[src/rtl/ddr3_init_seq.sv]
// rtl/ddr3_init_seq.sv - DDR3 power-up init sequencer writing DFII CSRs over Wishbone
// Optional ack watchdog: define DDR3_INIT_ACK_TIMEOUT_EN.
module ddr3_init_seq #(
  parameter logic [31:0] CSR_BASE    = 32'h2400,
  parameter logic [31:0] MR0_VAL     = 32'h220,
  parameter logic [31:0] MR1_VAL     = 32'h6,
  parameter logic [31:0] MR2_VAL     = 32'h200,
  parameter logic [31:0] MR3_VAL     = 32'h0,
  parameter int          RESET_WAIT  = 36,
  parameter int          DLLK_WAIT   = 600,
  parameter int          ZQ_WAIT     = 600,
  parameter int          ACK_TIMEOUT = 255
) (
  input  logic        clk,
  input  logic        rst_n,
  input  logic        start,
  output logic [31:0] wb_adr,
  output logic [31:0] wb_dat_w,
  output logic [3:0]  wb_sel,
  output logic        wb_cyc,
  output logic        wb_stb,
  output logic        wb_we,
  input  logic        wb_ack,
  output logic        ddr_rst_n,
  output logic        busy,
  output logic        done,
  output logic        error,
  output logic [4:0]  step
);

  typedef enum logic [2:0] {IDLE, RSTW, REQ, GAP, WAITC, DONE, ERR} state_t;

  localparam logic [2:0] OFF_CTRL  = 3'd0;
  localparam logic [2:0] OFF_CMD   = 3'd1;
  localparam logic [2:0] OFF_ISSUE = 3'd2;
  localparam logic [2:0] OFF_ADDR  = 3'd3;
  localparam logic [2:0] OFF_BADDR = 3'd4;

  state_t      state, state_n;
  logic [4:0]  step_q, step_n;
  logic [15:0] cnt, cnt_n;
  logic        dram_rst, dram_rst_nxt;
  logic [4:0]  rel;
  logic [2:0]  grp;
  logic [31:0] mr_val, mr_ba;
  logic [2:0]  tbl_off;
  logic [31:0] tbl_dat;
`ifdef DDR3_INIT_ACK_TIMEOUT_EN
  logic [15:0] wd, wd_n;
`else
  localparam int ack_timeout_unused = ACK_TIMEOUT;
`endif

  // Steps 4..27 are six 4-write groups: addr, baddr, cmd, issue
  always_comb begin
    rel     = step_q - 5'd4;
    grp     = rel[4:2];
    mr_val  = MR0_VAL;
    mr_ba   = 32'd0;
    tbl_off = OFF_CTRL;
    tbl_dat = 32'd0;
    case (grp)
      3'd0:    begin mr_val = MR2_VAL; mr_ba = 32'd2; end
      3'd1:    begin mr_val = MR3_VAL; mr_ba = 32'd3; end
      3'd2:    begin mr_val = MR1_VAL; mr_ba = 32'd1; end
      3'd3:    mr_val = MR0_VAL | 32'h100;
      3'd4:    mr_val = MR0_VAL;
      default: mr_val = 32'h400;
    endcase
    if (step_q < 5'd4) begin
      case (step_q[1:0])
        2'd0:    begin tbl_off = OFF_ADDR;  tbl_dat = 32'd0;  end
        2'd1:    begin tbl_off = OFF_BADDR; tbl_dat = 32'd0;  end
        2'd2:    begin tbl_off = OFF_CTRL;  tbl_dat = 32'h0C; end
        default: begin tbl_off = OFF_CTRL;  tbl_dat = 32'h0E; end
      endcase
    end else if (step_q <= 5'd27) begin
      case (rel[1:0])
        2'd0:    begin tbl_off = OFF_ADDR;  tbl_dat = mr_val; end
        2'd1:    begin tbl_off = OFF_BADDR; tbl_dat = mr_ba;  end
        2'd2:    begin tbl_off = OFF_CMD;   tbl_dat = (grp == 3'd5) ? 32'h03 : 32'h0F; end
        default: begin tbl_off = OFF_ISSUE; tbl_dat = 32'h01; end
      endcase
    end else if (step_q == 5'd28) begin
      tbl_off = OFF_CTRL;
      tbl_dat = 32'h01;
    end
  end

  always_comb begin
    state_n      = state;
    step_n       = step_q;
    cnt_n        = cnt;
    dram_rst_nxt = dram_rst;
`ifdef DDR3_INIT_ACK_TIMEOUT_EN
    wd_n         = 16'd0;
`endif
    case (state)
      IDLE, DONE, ERR: begin
        if (start) begin
          state_n      = RSTW;
          step_n       = 5'd0;
          cnt_n        = 16'(RESET_WAIT);
          dram_rst_nxt = 1'b0;
        end
      end
      RSTW: begin
        // ddr_rst_n releases one cycle before the first request
        if (cnt == 16'd0) begin
          dram_rst_nxt = 1'b1;
          state_n      = REQ;
        end else begin
          cnt_n = cnt - 16'd1;
          if (cnt == 16'd1) dram_rst_nxt = 1'b1;
        end
      end
      REQ: begin
        if (wb_ack) begin
          state_n = GAP;
        end
`ifdef DDR3_INIT_ACK_TIMEOUT_EN
        else if (int'(wd) + 1 >= ACK_TIMEOUT) begin
          state_n = ERR;
        end else begin
          wd_n = wd + 16'd1;
        end
`endif
      end
      GAP: begin
        if (step_q == 5'd23) begin
          cnt_n   = 16'(DLLK_WAIT);
          state_n = WAITC;
        end else if (step_q == 5'd27) begin
          cnt_n   = 16'(ZQ_WAIT);
          state_n = WAITC;
        end else if (step_q == 5'd28) begin
          state_n = DONE;
        end else begin
          step_n  = step_q + 5'd1;
          state_n = REQ;
        end
      end
      WAITC: begin
        if (cnt == 16'd0) begin
          step_n  = step_q + 5'd1;
          state_n = REQ;
        end else begin
          cnt_n = cnt - 16'd1;
        end
      end
      default: state_n = IDLE;
    endcase
  end

  always_ff @(posedge clk or negedge rst_n) begin
    if (!rst_n) begin
      state    <= IDLE;
      step_q   <= 5'd0;
      cnt      <= 16'd0;
      dram_rst <= 1'b0;
`ifdef DDR3_INIT_ACK_TIMEOUT_EN
      wd       <= 16'd0;
`endif
    end else begin
      state    <= state_n;
      step_q   <= step_n;
      cnt      <= cnt_n;
      dram_rst <= dram_rst_nxt;
`ifdef DDR3_INIT_ACK_TIMEOUT_EN
      wd       <= wd_n;
`endif
    end
  end

  // Bus outputs decode straight from state so reset clears them without a clock
  assign wb_cyc    = (state == REQ);
  assign wb_stb    = (state == REQ);
  assign wb_we     = (state == REQ);
  assign wb_sel    = (state == REQ) ? 4'hF : 4'h0;
  assign wb_adr    = (state == REQ) ? CSR_BASE + {29'd0, tbl_off} : 32'd0;
  assign wb_dat_w  = (state == REQ) ? tbl_dat : 32'd0;
  assign ddr_rst_n = dram_rst;
  assign busy      = (state == RSTW) || (state == REQ) || (state == GAP) || (state == WAITC);
  assign done      = (state == DONE);
  assign step      = step_q;
`ifdef DDR3_INIT_ACK_TIMEOUT_EN
  assign error     = (state == ERR);
`else
  assign error     = 1'b0;
`endif

endmodule
[config.mk]
export PLATFORM = asap7
export DESIGN_NAME = ddr3_init_seq
export DESIGN_NICKNAME = d
export VERILOG_FILES = /design/src/rtl/ddr3_init_seq.sv
export SDC_FILE = /design/constraint.sdc
export NUM_CORES = 1
export LEC_CHECK = 0
export BUFFER_PORTS_ARGS = -buffer_cell BUFx3_ASAP7_75t_R
export CORE_ASPECT_RATIO = 1.2
export CORE_MARGIN = 1.5
export CORE_UTILIZATION = 57
export CORNER = WC
export CTS_BUF_LIST = BUFx16f_ASAP7_75t_R
export CTS_CLUSTER_DIAMETER = 40
export DETAILED_ROUTE_END_ITERATION = 8
export GPL_ROUTABILITY_DRIVEN = 0
export HOLD_SLACK_MARGIN = 2.0
export PLACE_DENSITY = 0.93
export SYNTH_ARGS = -nofsm -noshare
export SYNTH_HDL_FRONTEND = slang
export SYNTH_SLANG_ARGS = --single-unit
[constraint.sdc]
# times in ps, capacitances in fF
create_clock -name clk -period 955 [get_ports clk]
set_input_delay 95.5 -clock clk [delete_from_list [all_inputs] [get_ports clk]]
set_output_delay 95.5 -clock clk [all_outputs]
set_load 5 [all_outputs]
# [After elaboration in Yosys (flattened, before gate mapping)]
# Index checks and enable logic that the tools add are counted.
[totals] out_inout_bits=80 wordCells=94 register_bits=25
[classes] order_cmp=2 addsub=4 muxes=37 n_eq_ne=29 n_reduce_logical=18
[op_table] cell="32-bit 2-to-1 mux" n=3
[op_table] cell="32-bit case mux with 3 select lines" n=1
[op_table] cell="16-bit 2-to-1 mux" n=4
[op_table] cell="11-bit case mux with 5 select lines" n=1
[op_table] cell="16-bit case mux with 3 select lines" n=1
[op_table] cell="5-bit 2-to-1 mux" n=5
[op_table] cell="3-bit 2-to-1 mux" n=8
[op_table] cell="16-bit by 1-bit == test with 1-bit output (second input constant)" n=1
[op_table] cell="16-bit zero test" n=1
[op_table] cell="16-bit by 1-bit subtractor with 16-bit output (second input constant)" n=1
[op_table] cell="14-bit by 3-bit adder with 15-bit output (first input constant)" n=1
[op_table] cell="3-bit == test (second input constant)" n=5
[op_table] cell="5-bit == test (second input constant)" n=3
[op_table] cell="15-bit 2-to-1 mux" n=1
[op_table] cell="5-bit case mux with 3 select lines" n=1
[op_table] cell="3-bit by 2-bit == test with 1-bit output (second input constant)" n=4
[op_table] cell="2-bit != test (second input constant)" n=6
[op_table] cell="3-bit case mux with 4 select lines" n=1
[op_table] cell="3-bit case mux with 3 select lines" n=1
[op_table] cell="4-bit 2-to-1 mux" n=2
[op_table] cell="4-bit case mux with 2 select lines" n=1
[op_table] cell="3-bit by 1-bit == test with 1-bit output (second input constant)" n=2
[op_table] cell="3-bit zero test" n=2
[op_table] cell="3-bit != test (second input constant)" n=2
[op_table] cell="other kinds (20)" n=32

# [Longest topological paths before layout]
# Gate-level depths: netlist (run 1).
[logic_depth] ltp_word=7 mapped_depth=9

# [Least setup slack after synthesis (run 1)]
# No wires, ideal clock.
[synth_timing] path_kind="reg-to-output" startpoint="register state[2]" endpoint="output port wb_dat_w[2]" t_required_ps=859.5 arrival_ps=410.3 slack_ps=449.2 n_path_buf=3 stages_incl_launch_ff=7 path_cell_list="DFFASRHQNx1 BUFx2 AND3x1 BUFx2 OA211x2 BUFx2 AO21x1"
[synth_between] elab_chain_len=2
[synth_lines] element="start: declaration" line_no="39" source="state_t state, state_n;"
[synth_lines] element="start signal: assignment" line_no="165" source="state <= state_n;"
[synth_lines] element="3-bit by 2-bit == test with 1-bit output"
[synth_lines] element="net wb_cyc" line_no="20" source="output logic wb_cyc,"
[synth_lines] element="32-bit 2-to-1 mux" line_no="181" source="assign wb_dat_w = (state == REQ) ? tbl_dat : 32'd0;"
[synth_lines] element="end: declaration" line_no="18" source="output logic [31:0] wb_dat_w,"
# The timed path passes the listed nets, and every way through them passes these cells.

# [Worst setup path in the final report (run 1)]
[layout_timing] startpoint="register state[1]" endpoint="output port wb_dat_w[10]"
[layout_between] elab_chain_len=2
[layout_lines] element="3-bit by 2-bit == test with 1-bit output" line_no="181"
[layout_lines] element="32-bit 2-to-1 mux" line_no="181"
# No other way between the ends.

==> results of run 1 <==
layout make-up:
cell class | count | share of cell area, %
clock buffers | 3 | 2.700
clock inverters | 1 | 0.1227
inverters | 19 | 2.373
multi-input cells | 159 | 46.24
flip-flops and latches | 25 | 26.60
well taps | 60 | 4.910
tie cells | 77 | 9.452
repair buffers | 31 | 7.610
path summary, 6_finish.rpt:
| kind | start | endpoint | slack (ps) | cells past startpoint |
|---|---|---|---|---|
| setup / recovery | state[1] | wb_dat_w[10] | 372 | 5 |
| hold / removal | rst_n | cnt[9] | 57 | 1 |
| setup reg to reg | state[2] | cnt[6] | 404 | 6 |
| hold reg to reg | cnt[15] | cnt[15] | 82 | 1 |
| max in group asynchronous | rst_n | step[0] | 871 | 1 |
| min in group clk | cnt[15] | cnt[15] | 82 | 1 |
stage by stage:
step	instances	setup slack [ps]
after floorplan	356	449.2
after global placement	371	423.0
after detailed placement	371	410.6
after CTS	375	371.4
after global routing	375	352.9
final	375	371.8
metal layers:
layer	share of wire, %	up-vias
M1	-	900
M2	34	1277
M3	50	193
M4	11	44
M5	5.3	0
M6	0	0
M7	0	-
state kept, by name (all words and copies together) (netlist names):
name,cells
step,5
ddr_rst_n,1
state,3
cnt,16
logic make-up (layout without fill, tap and decap cells):
kind of cell | Yosys count | after routing
AOI/OAI and AO/OA | 79 | 79
xor gates and xnor gates | 3 | 3
other | 2 | 77
adders and majority gates | 1 | 1
and+or+nand+nor | 76 | 76
buffers and inverters | 95 | 54
DFF | 25 | 25
power breakdown:
part | internal, mW | switching (mW)
Sequential | 0.0185 | 0
Combinational | 0.000266 | 0.00672
Clock | 0.0172 | 0.00852
placed cells by master, fill, tap and decap left out, drive strengths merged:
cell and n:
MAJ 1, OAI22 4, XOR2 3, BUF 34, OA211 10, NAND2 15, AOI221 1, AND2 12
OR2 4, AND3 17, AO32 1, OA222 1, OR3 1, OA22 2, AOI22 3, OA21 17
OAI21 7, INV 20, OR4 2, AO221 1, TIELO 52, AO21 23, TIEHI 25, AOI21 9
AND5 4, NOR2 10, DFFASRHQN 25, AND4 11
==> results.md, run 1 <==
* Vias in the first global route at 2192
* Worst EP required at 860 ps
* I/O Pins at 84
* Post-CTS Setup Inserts at 0
* Top-count cell post-synth: BUFx2
* Run status: finished clean
* Die Area at between 100 and 150 µm²
* Row count at 30
* Mapped Area at between 30 and 40 µm²
* Total Wirelength at approximately 660 µm
* Initial core utilization at between 50% and 60%
* Tightest Pin Transition at around 150 ps
* Fillers at between 200 and 300
* Critical Path Slowest Stage Cell: DFFASRHQNx1
* Post-cts gate resize count at 0
* CP Data Arrival Time at just under 500 ps
* Total Neg Setup Slack at 0 ps
* Global routing's busiest layer: M2
* Final HPWL DP at between 500 and 600 µm
* Largest family of logic cells by synthesized area: compound AO/OA/AOI/OAI gates
* Post-synth top area share at 29.00%
* Fin. max-slew vios at 0
* WL M2 at between 200 and 250 µm
* Antenna-violating nets left at 0
* WHS at 56.99 ps
* Final #Nets at between 300 and 400
* GRT M2 Usage at 14.75%
* CP startpoint kind: register
* DR WL M3 at 330 µm
* Register area at ~9.5 µm²
* DRT iter0 DRCs at 54
* Power Dens Cells at between 1000 and 1500 nW/µm²
* Die W at about 9.9 µm
* Crit path time final at just under 600 ps
* Ratio of final minimum period to clock period at between 60% and 70%
* Root buffer cell: BUFx16f
* WS Path Type: reg -> out
* Pin count of the biggest net entering global routing at 26
* Critical Path Max Stage Delay at between 100 and 150 ps
* Adder-cell share of the synthesized area at less than 1%
* CP bufs+invs at 2
* Core area at approximately 56 µm²
* Diode count at 0
* Area after DPL at ~35 µm²
* Static leakage at approximately 480 nW
* Worst Hold Class: in -> async
* Sequence of cells on the critical path: INVx1, AND3x1, AND2x2, AND4x1, BUFx3
* Most instantiated cells after synthesis: BUFx2, DFFASRHQNx1, AO21x1
* CP Capture Type: output pin
* # hold bufs at CTS at 0
* Vias at approximately 2400
* Die H at around 11 µm
* Pwr Total at between 50 and 60 µW
* Syn Inst Count at 281
* Ratio of cells with drive above 1 in the final layout at 27.94%
* CTS max path bufs at 2
* Clk sinks at 25
* Footprint of the multi-input gates at between 15 and 20 µm²
* Worst Skew at 2.290 ps
* Clock latency on the worst-skew pair at between 50 and 60 ps
* Final-report setup violation count at 0
* Simple-gate area share of the yosys netlist at 21.82%
* Family with the most delay on the worst path: simple AND/OR/NAND/NOR gates
* Maximum Capacitance Violations at 0
* Grt M4 use at ~2.3%
* Syn. warnings at 1
* Synth cell types at 35
* Worst vdd ir at roughly 1100 µV
* Global route overflow at 0
* H-tree depth at 1
* Slew HR at a little over half
* CP max FO at 16
* Global Route Usage Sum at 6.959%
* Final design utilization at around 64%
* Seq/Total Area, Yosys at around 29%
* Initial DRT Pass Iterations at 3
* Via/cell ratio at roughly 6.4
* Most used DFF post-synth: DFFASRHQNx1
* CTS Buf Count at 3
* Complex-gate fraction of the synthesized area at 26.73%
* M4 Wirelength at 71 µm
* Unrepaired setup endpoints after global routing: no
* Design Area, Final at 35.63 µm²
* Routed len/inst at about 1.8 µm
* Ys async rst share at 100.0%
* CTS tree: done
* First-pass GRT wire length at slightly above 1 mm
* Area grow syn2layout at 9.058%
* M3 Usage GRT at between 10% and 20%
* Flops & latches, synth at 25
* Hold Violations, Final at 0
* Largest cells by area after synthesis: DFFASRHQNx1, BUFx2, AO21x1
* IO Port Bufs at 31
* Clock transition at path regs at ~16 ps
* Max Fclk at between 1500 and 2000 MHz
* DRC Markers at 0
* Xor/xnor cell area share of the yosys netlist at ~1.5%
* Synth area leader: DFFASRHQNx1
* Syn Area/Cell at ~0.12 µm²
Power figures use the tool's default switching activity.
==> inputs of run 2 (changes only) <==
--- a/config.mk
+++ b/config.mk
@@ -5,17 +5,18 @@
 export SDC_FILE = /design/constraint.sdc
 export NUM_CORES = 1
 export LEC_CHECK = 0
+export ABC_AREA = 1
 export BUFFER_PORTS_ARGS = -buffer_cell BUFx3_ASAP7_75t_R
 export CORE_ASPECT_RATIO = 1.2
 export CORE_MARGIN = 1.5
-export CORE_UTILIZATION = 57
+export CORE_UTILIZATION = 54
 export CORNER = WC
 export CTS_BUF_LIST = BUFx16f_ASAP7_75t_R
 export CTS_CLUSTER_DIAMETER = 40
 export DETAILED_ROUTE_END_ITERATION = 8
 export GPL_ROUTABILITY_DRIVEN = 0
 export HOLD_SLACK_MARGIN = 2.0
-export PLACE_DENSITY = 0.93
+export PLACE_DENSITY = 0.88
 export SYNTH_ARGS = -nofsm -noshare
 export SYNTH_HDL_FRONTEND = slang
 export SYNTH_SLANG_ARGS = --single-unit
==> constraint.sdc (replaced) <==
# times in ps, capacitances in fF
create_clock -name clk -period 540 [get_ports clk]
set_input_delay 54 -clock clk [delete_from_list [all_inputs] [get_ports clk]]
set_output_delay 54 -clock clk [all_outputs]
set_load 5 [all_outputs]
==> results.md, run 2 <==
* Syn Inst Count at 341 (+21%)
* Tightest Pin Transition at 125.4 ps (-28.09 ps)
* WHS at 14.03 ps (-42.96 ps)
* Total Neg Setup Slack at 0 ps (unchanged)
* Core area at 67.36 µm² (+21%)
* Top-count cell post-synth: BUFx2
* Worst vdd ir at 3308 µV (+190%)
* Slew HR at 60.82% (+8.8 points)
* Row count at 33 (+10%)
* Fin. max-slew vios at 0 (unchanged)
* Crit path time final at between 500 and 600 ps
* Ratio of final minimum period to clock period at roughly 95%
* Total Wirelength at 749 µm (+13%)
* Most used cell, CP: AND3x1
* Post-cts gate resize count at 0 (unchanged)
* Worst setup margin at 28.71 ps (-343.1 ps)
* Final design utilization at 62.92% (-1.2 points)
* Max reg flops at 16 (unchanged)
* Via/cell ratio at 5.876 (-8.7%)
* Run status: finished clean
* CP Data Arrival Time at 457 ps (-30 ps)
* Post-CTS Setup Inserts at 0 (unchanged)
* CP startpoint kind: register
* Power Dens Cells at 10230 nW/µm² (+610%)
* Flops & latches, synth at 25 (unchanged)
* Vias in the first global route at 2623 (+20%)
* Most common cell after layout, fill and taps aside: NAND2x1
* Most used DFF post-synth: DFFASRHQNx1
* Synth area leader: DFFASRHQNx1
* Critical Path Max Stage Delay at 122 ps (-13 ps)
* CTS max path bufs at 2 (unchanged)
* Max Fclk at roughly 2000 MHz
* Syn. warnings at 1 (unchanged)
* First-pass GRT wire length at 1.202 mm (+17%)
* Die H at 12.13 µm (+7.4%)
* Most instantiated cells after synthesis: BUFx2, NAND2x1, INVx1
* CTS tree: done
* Fillers at 381 (+35%)
* Worst Skew at 3.640 ps (+1.350 ps)
* Post-synth top area share at 25.25% (-3.8 points)
* Ys async rst share at 100.0% (unchanged)
* Antenna-violating nets left at 0 (unchanged)
* Unrepaired setup endpoints after global routing: no
* Pre-CTS setup slack at 29.53 ps (-381.1 ps)
* Ratio of cells with drive above 1 in the final layout at 23.54% (-4.4 points)
* Vias at 2709 (+12%)
* DRC Markers at 0 (unchanged)
* # hold bufs at CTS at 0 (unchanged)
* Initial DRT Pass Iterations at 2 (-1)
* Global Route Usage Sum at 7.062% (+0.10 points)
* WS Path Type: reg -> out
* Largest family of logic cells by synthesized area: simple AND/OR/NAND/NOR gates
* Synth cell types at 33 (-5.7%)
* Dpl cells at 454 (+22%)
* Die W at 10.61 µm (+7.1%)
* Final-report setup violation count at 0 (unchanged)
* Clk sinks at 25 (unchanged)
* Final Non-Filler Cells at 461 (+23%)
* Worst EP required at 486 ps (-374 ps)
* Critical Path Slowest Stage Cell: DFFASRHQNx1
* Final #Nets at 400 (+25%)
* Diode count at 0 (unchanged)
* Mapped Area at 37.53 µm² (+15%)
* Final HPWL DP at 607.7 µm (+12%)
* I/O Pins at 84 (unchanged)
* Simple-gate area share of the yosys netlist at 33.76% (+12 points)
* Pin count of the biggest net entering global routing at 26 (unchanged)
* Syn Area/Cell at 0.1101 µm² (-5.4%)
* Seq/Total Area, Yosys at 25.25% (-3.8 points)
* Sequence of cells on the critical path: INVx4, NAND2x2, NOR2x2, AND3x1, AND3x1, AND2x2, BUFx3
* Global route overflow at 0 (unchanged)
* Clock transition at path regs at 18 ps (+2 ps)
* Static leakage at 459.9 nW (-3.5%)
* Die Area at 128.7 µm² (+15%)
* Largest cells by area after synthesis: DFFASRHQNx1, NAND2x1, BUFx2
* Initial core utilization at 55.71% (-3.1 points)
* Area grow syn2layout at 12.94%
* DRT iter0 DRCs at 28 (-48%)
* CP max FO at 15 (-1)
* Worst Hold Class: in -> async
* Routed len/inst at 1.625 µm (-7.8%)
* Top reg by flops: cnt
* Root buffer cell: BUFx16f
* CTS Buf Count at 3 (unchanged)
* H-tree depth at 1 (unchanged)
* Clock latency on the worst-skew pair at 53 ps (+2 ps)
* Complex-gate fraction of the synthesized area at 20.09% (-6.6 points)
* Hold Violations, Final at 0 (unchanged)
* Adder-cell share of the synthesized area at 0% (-0.40 points)
* CP Capture Type: output pin
* Xor/xnor cell area share of the yosys netlist at 2.137% (+0.66 points)
* Maximum Capacitance Violations at 0 (unchanged)
* IO Port Bufs at 31 (unchanged)
* Most frequent cells in the layout: NAND2x1, TIELOx1, INVx1
==> run 2: critical path, delay by kind of cell, from the launching register on <==
family / cells / cell delay, ps
AND/OR/NAND/NOR: 5 / 214
flip-flops: 1 / 122
buffers and inverters: 2 / 65
==> run 2: cell families (layout without fill, tap and decap cells) <==
group / Yosys count / in the layout
buffers and inverters: 109 / 88
flip-flops: 25 / 25
XOR/XNOR: 5 / 5
AO/OA/AOI/OAI: 69 / 69
other: 2 / 77
AND/OR/NAND/NOR: 131 / 131
==> run 2: worst paths after layout <==
kind | start | to | slack [ps] | cells after the start
min | rst_n | cnt[11] | 14 | 1
min in group clk | wb_ack | state[1] | 49 | 4
max reg2reg | state[0] | step[1] | 37 | 9
min reg2reg | cnt[10] | cnt[10] | 90 | 1
max in group asynchronous | rst_n | step[2] | 495 | 1
max | state[1] | wb_dat_w[8] | 29 | 7
==> run 2: stage by stage <==
stage / instance area (µm²) / power [mW]
3_3_place_gp: 41.14 / 0.3788
6_report: 42.38 / 0.4336
4_1_cts: 42.17 / 0.4309
2_1_floorplan: 40.87 / 0.3473
5_1_grt: 42.38 / 0.4504
3_5_place_dp: 41.14 / 0.3826
==> run 2: final cells by class <==
cell class	count	area [µm²]	share of cell area [%]
Tap cell	66	1.925	4.541
Tie cell	77	3.368	7.946
Multi-Input combinational cell	205	21.07	49.71
Clock inverter	1	0.05832	0.1376
Clock buffer	3	0.9623	2.270
Timing Repair Buffer	42	3.543	8.359
Inverter	42	1.983	4.678
Sequential cell	25	9.477	22.36
==> run 2: power by group <==
group | switching [mW] | total [mW] | leakage (nW) | internal (mW)
sequential | 0.0188 | 0.0748 | 50.5 | 0.0559
clock | 0.0165 | 0.0470 | 21.9 | 0.0305
combinational | 0.199 | 0.312 | 387 | 0.112
total | 0.235 | 0.434 | 460 | 0.198
==> run 2: layer usage <==
metal  routed length (µm)  up-vias  part of all wire, %  GRT usage, %
M6                      0        0                    0             0
M1                      -     1038                    -             -
M3                    387      200                   52         14.96
M5                     32        0                  4.3         1.872
M7                      0        -                    0             0
M4                     96       52                   13         3.624
M2                    232     1419                   31         13.84
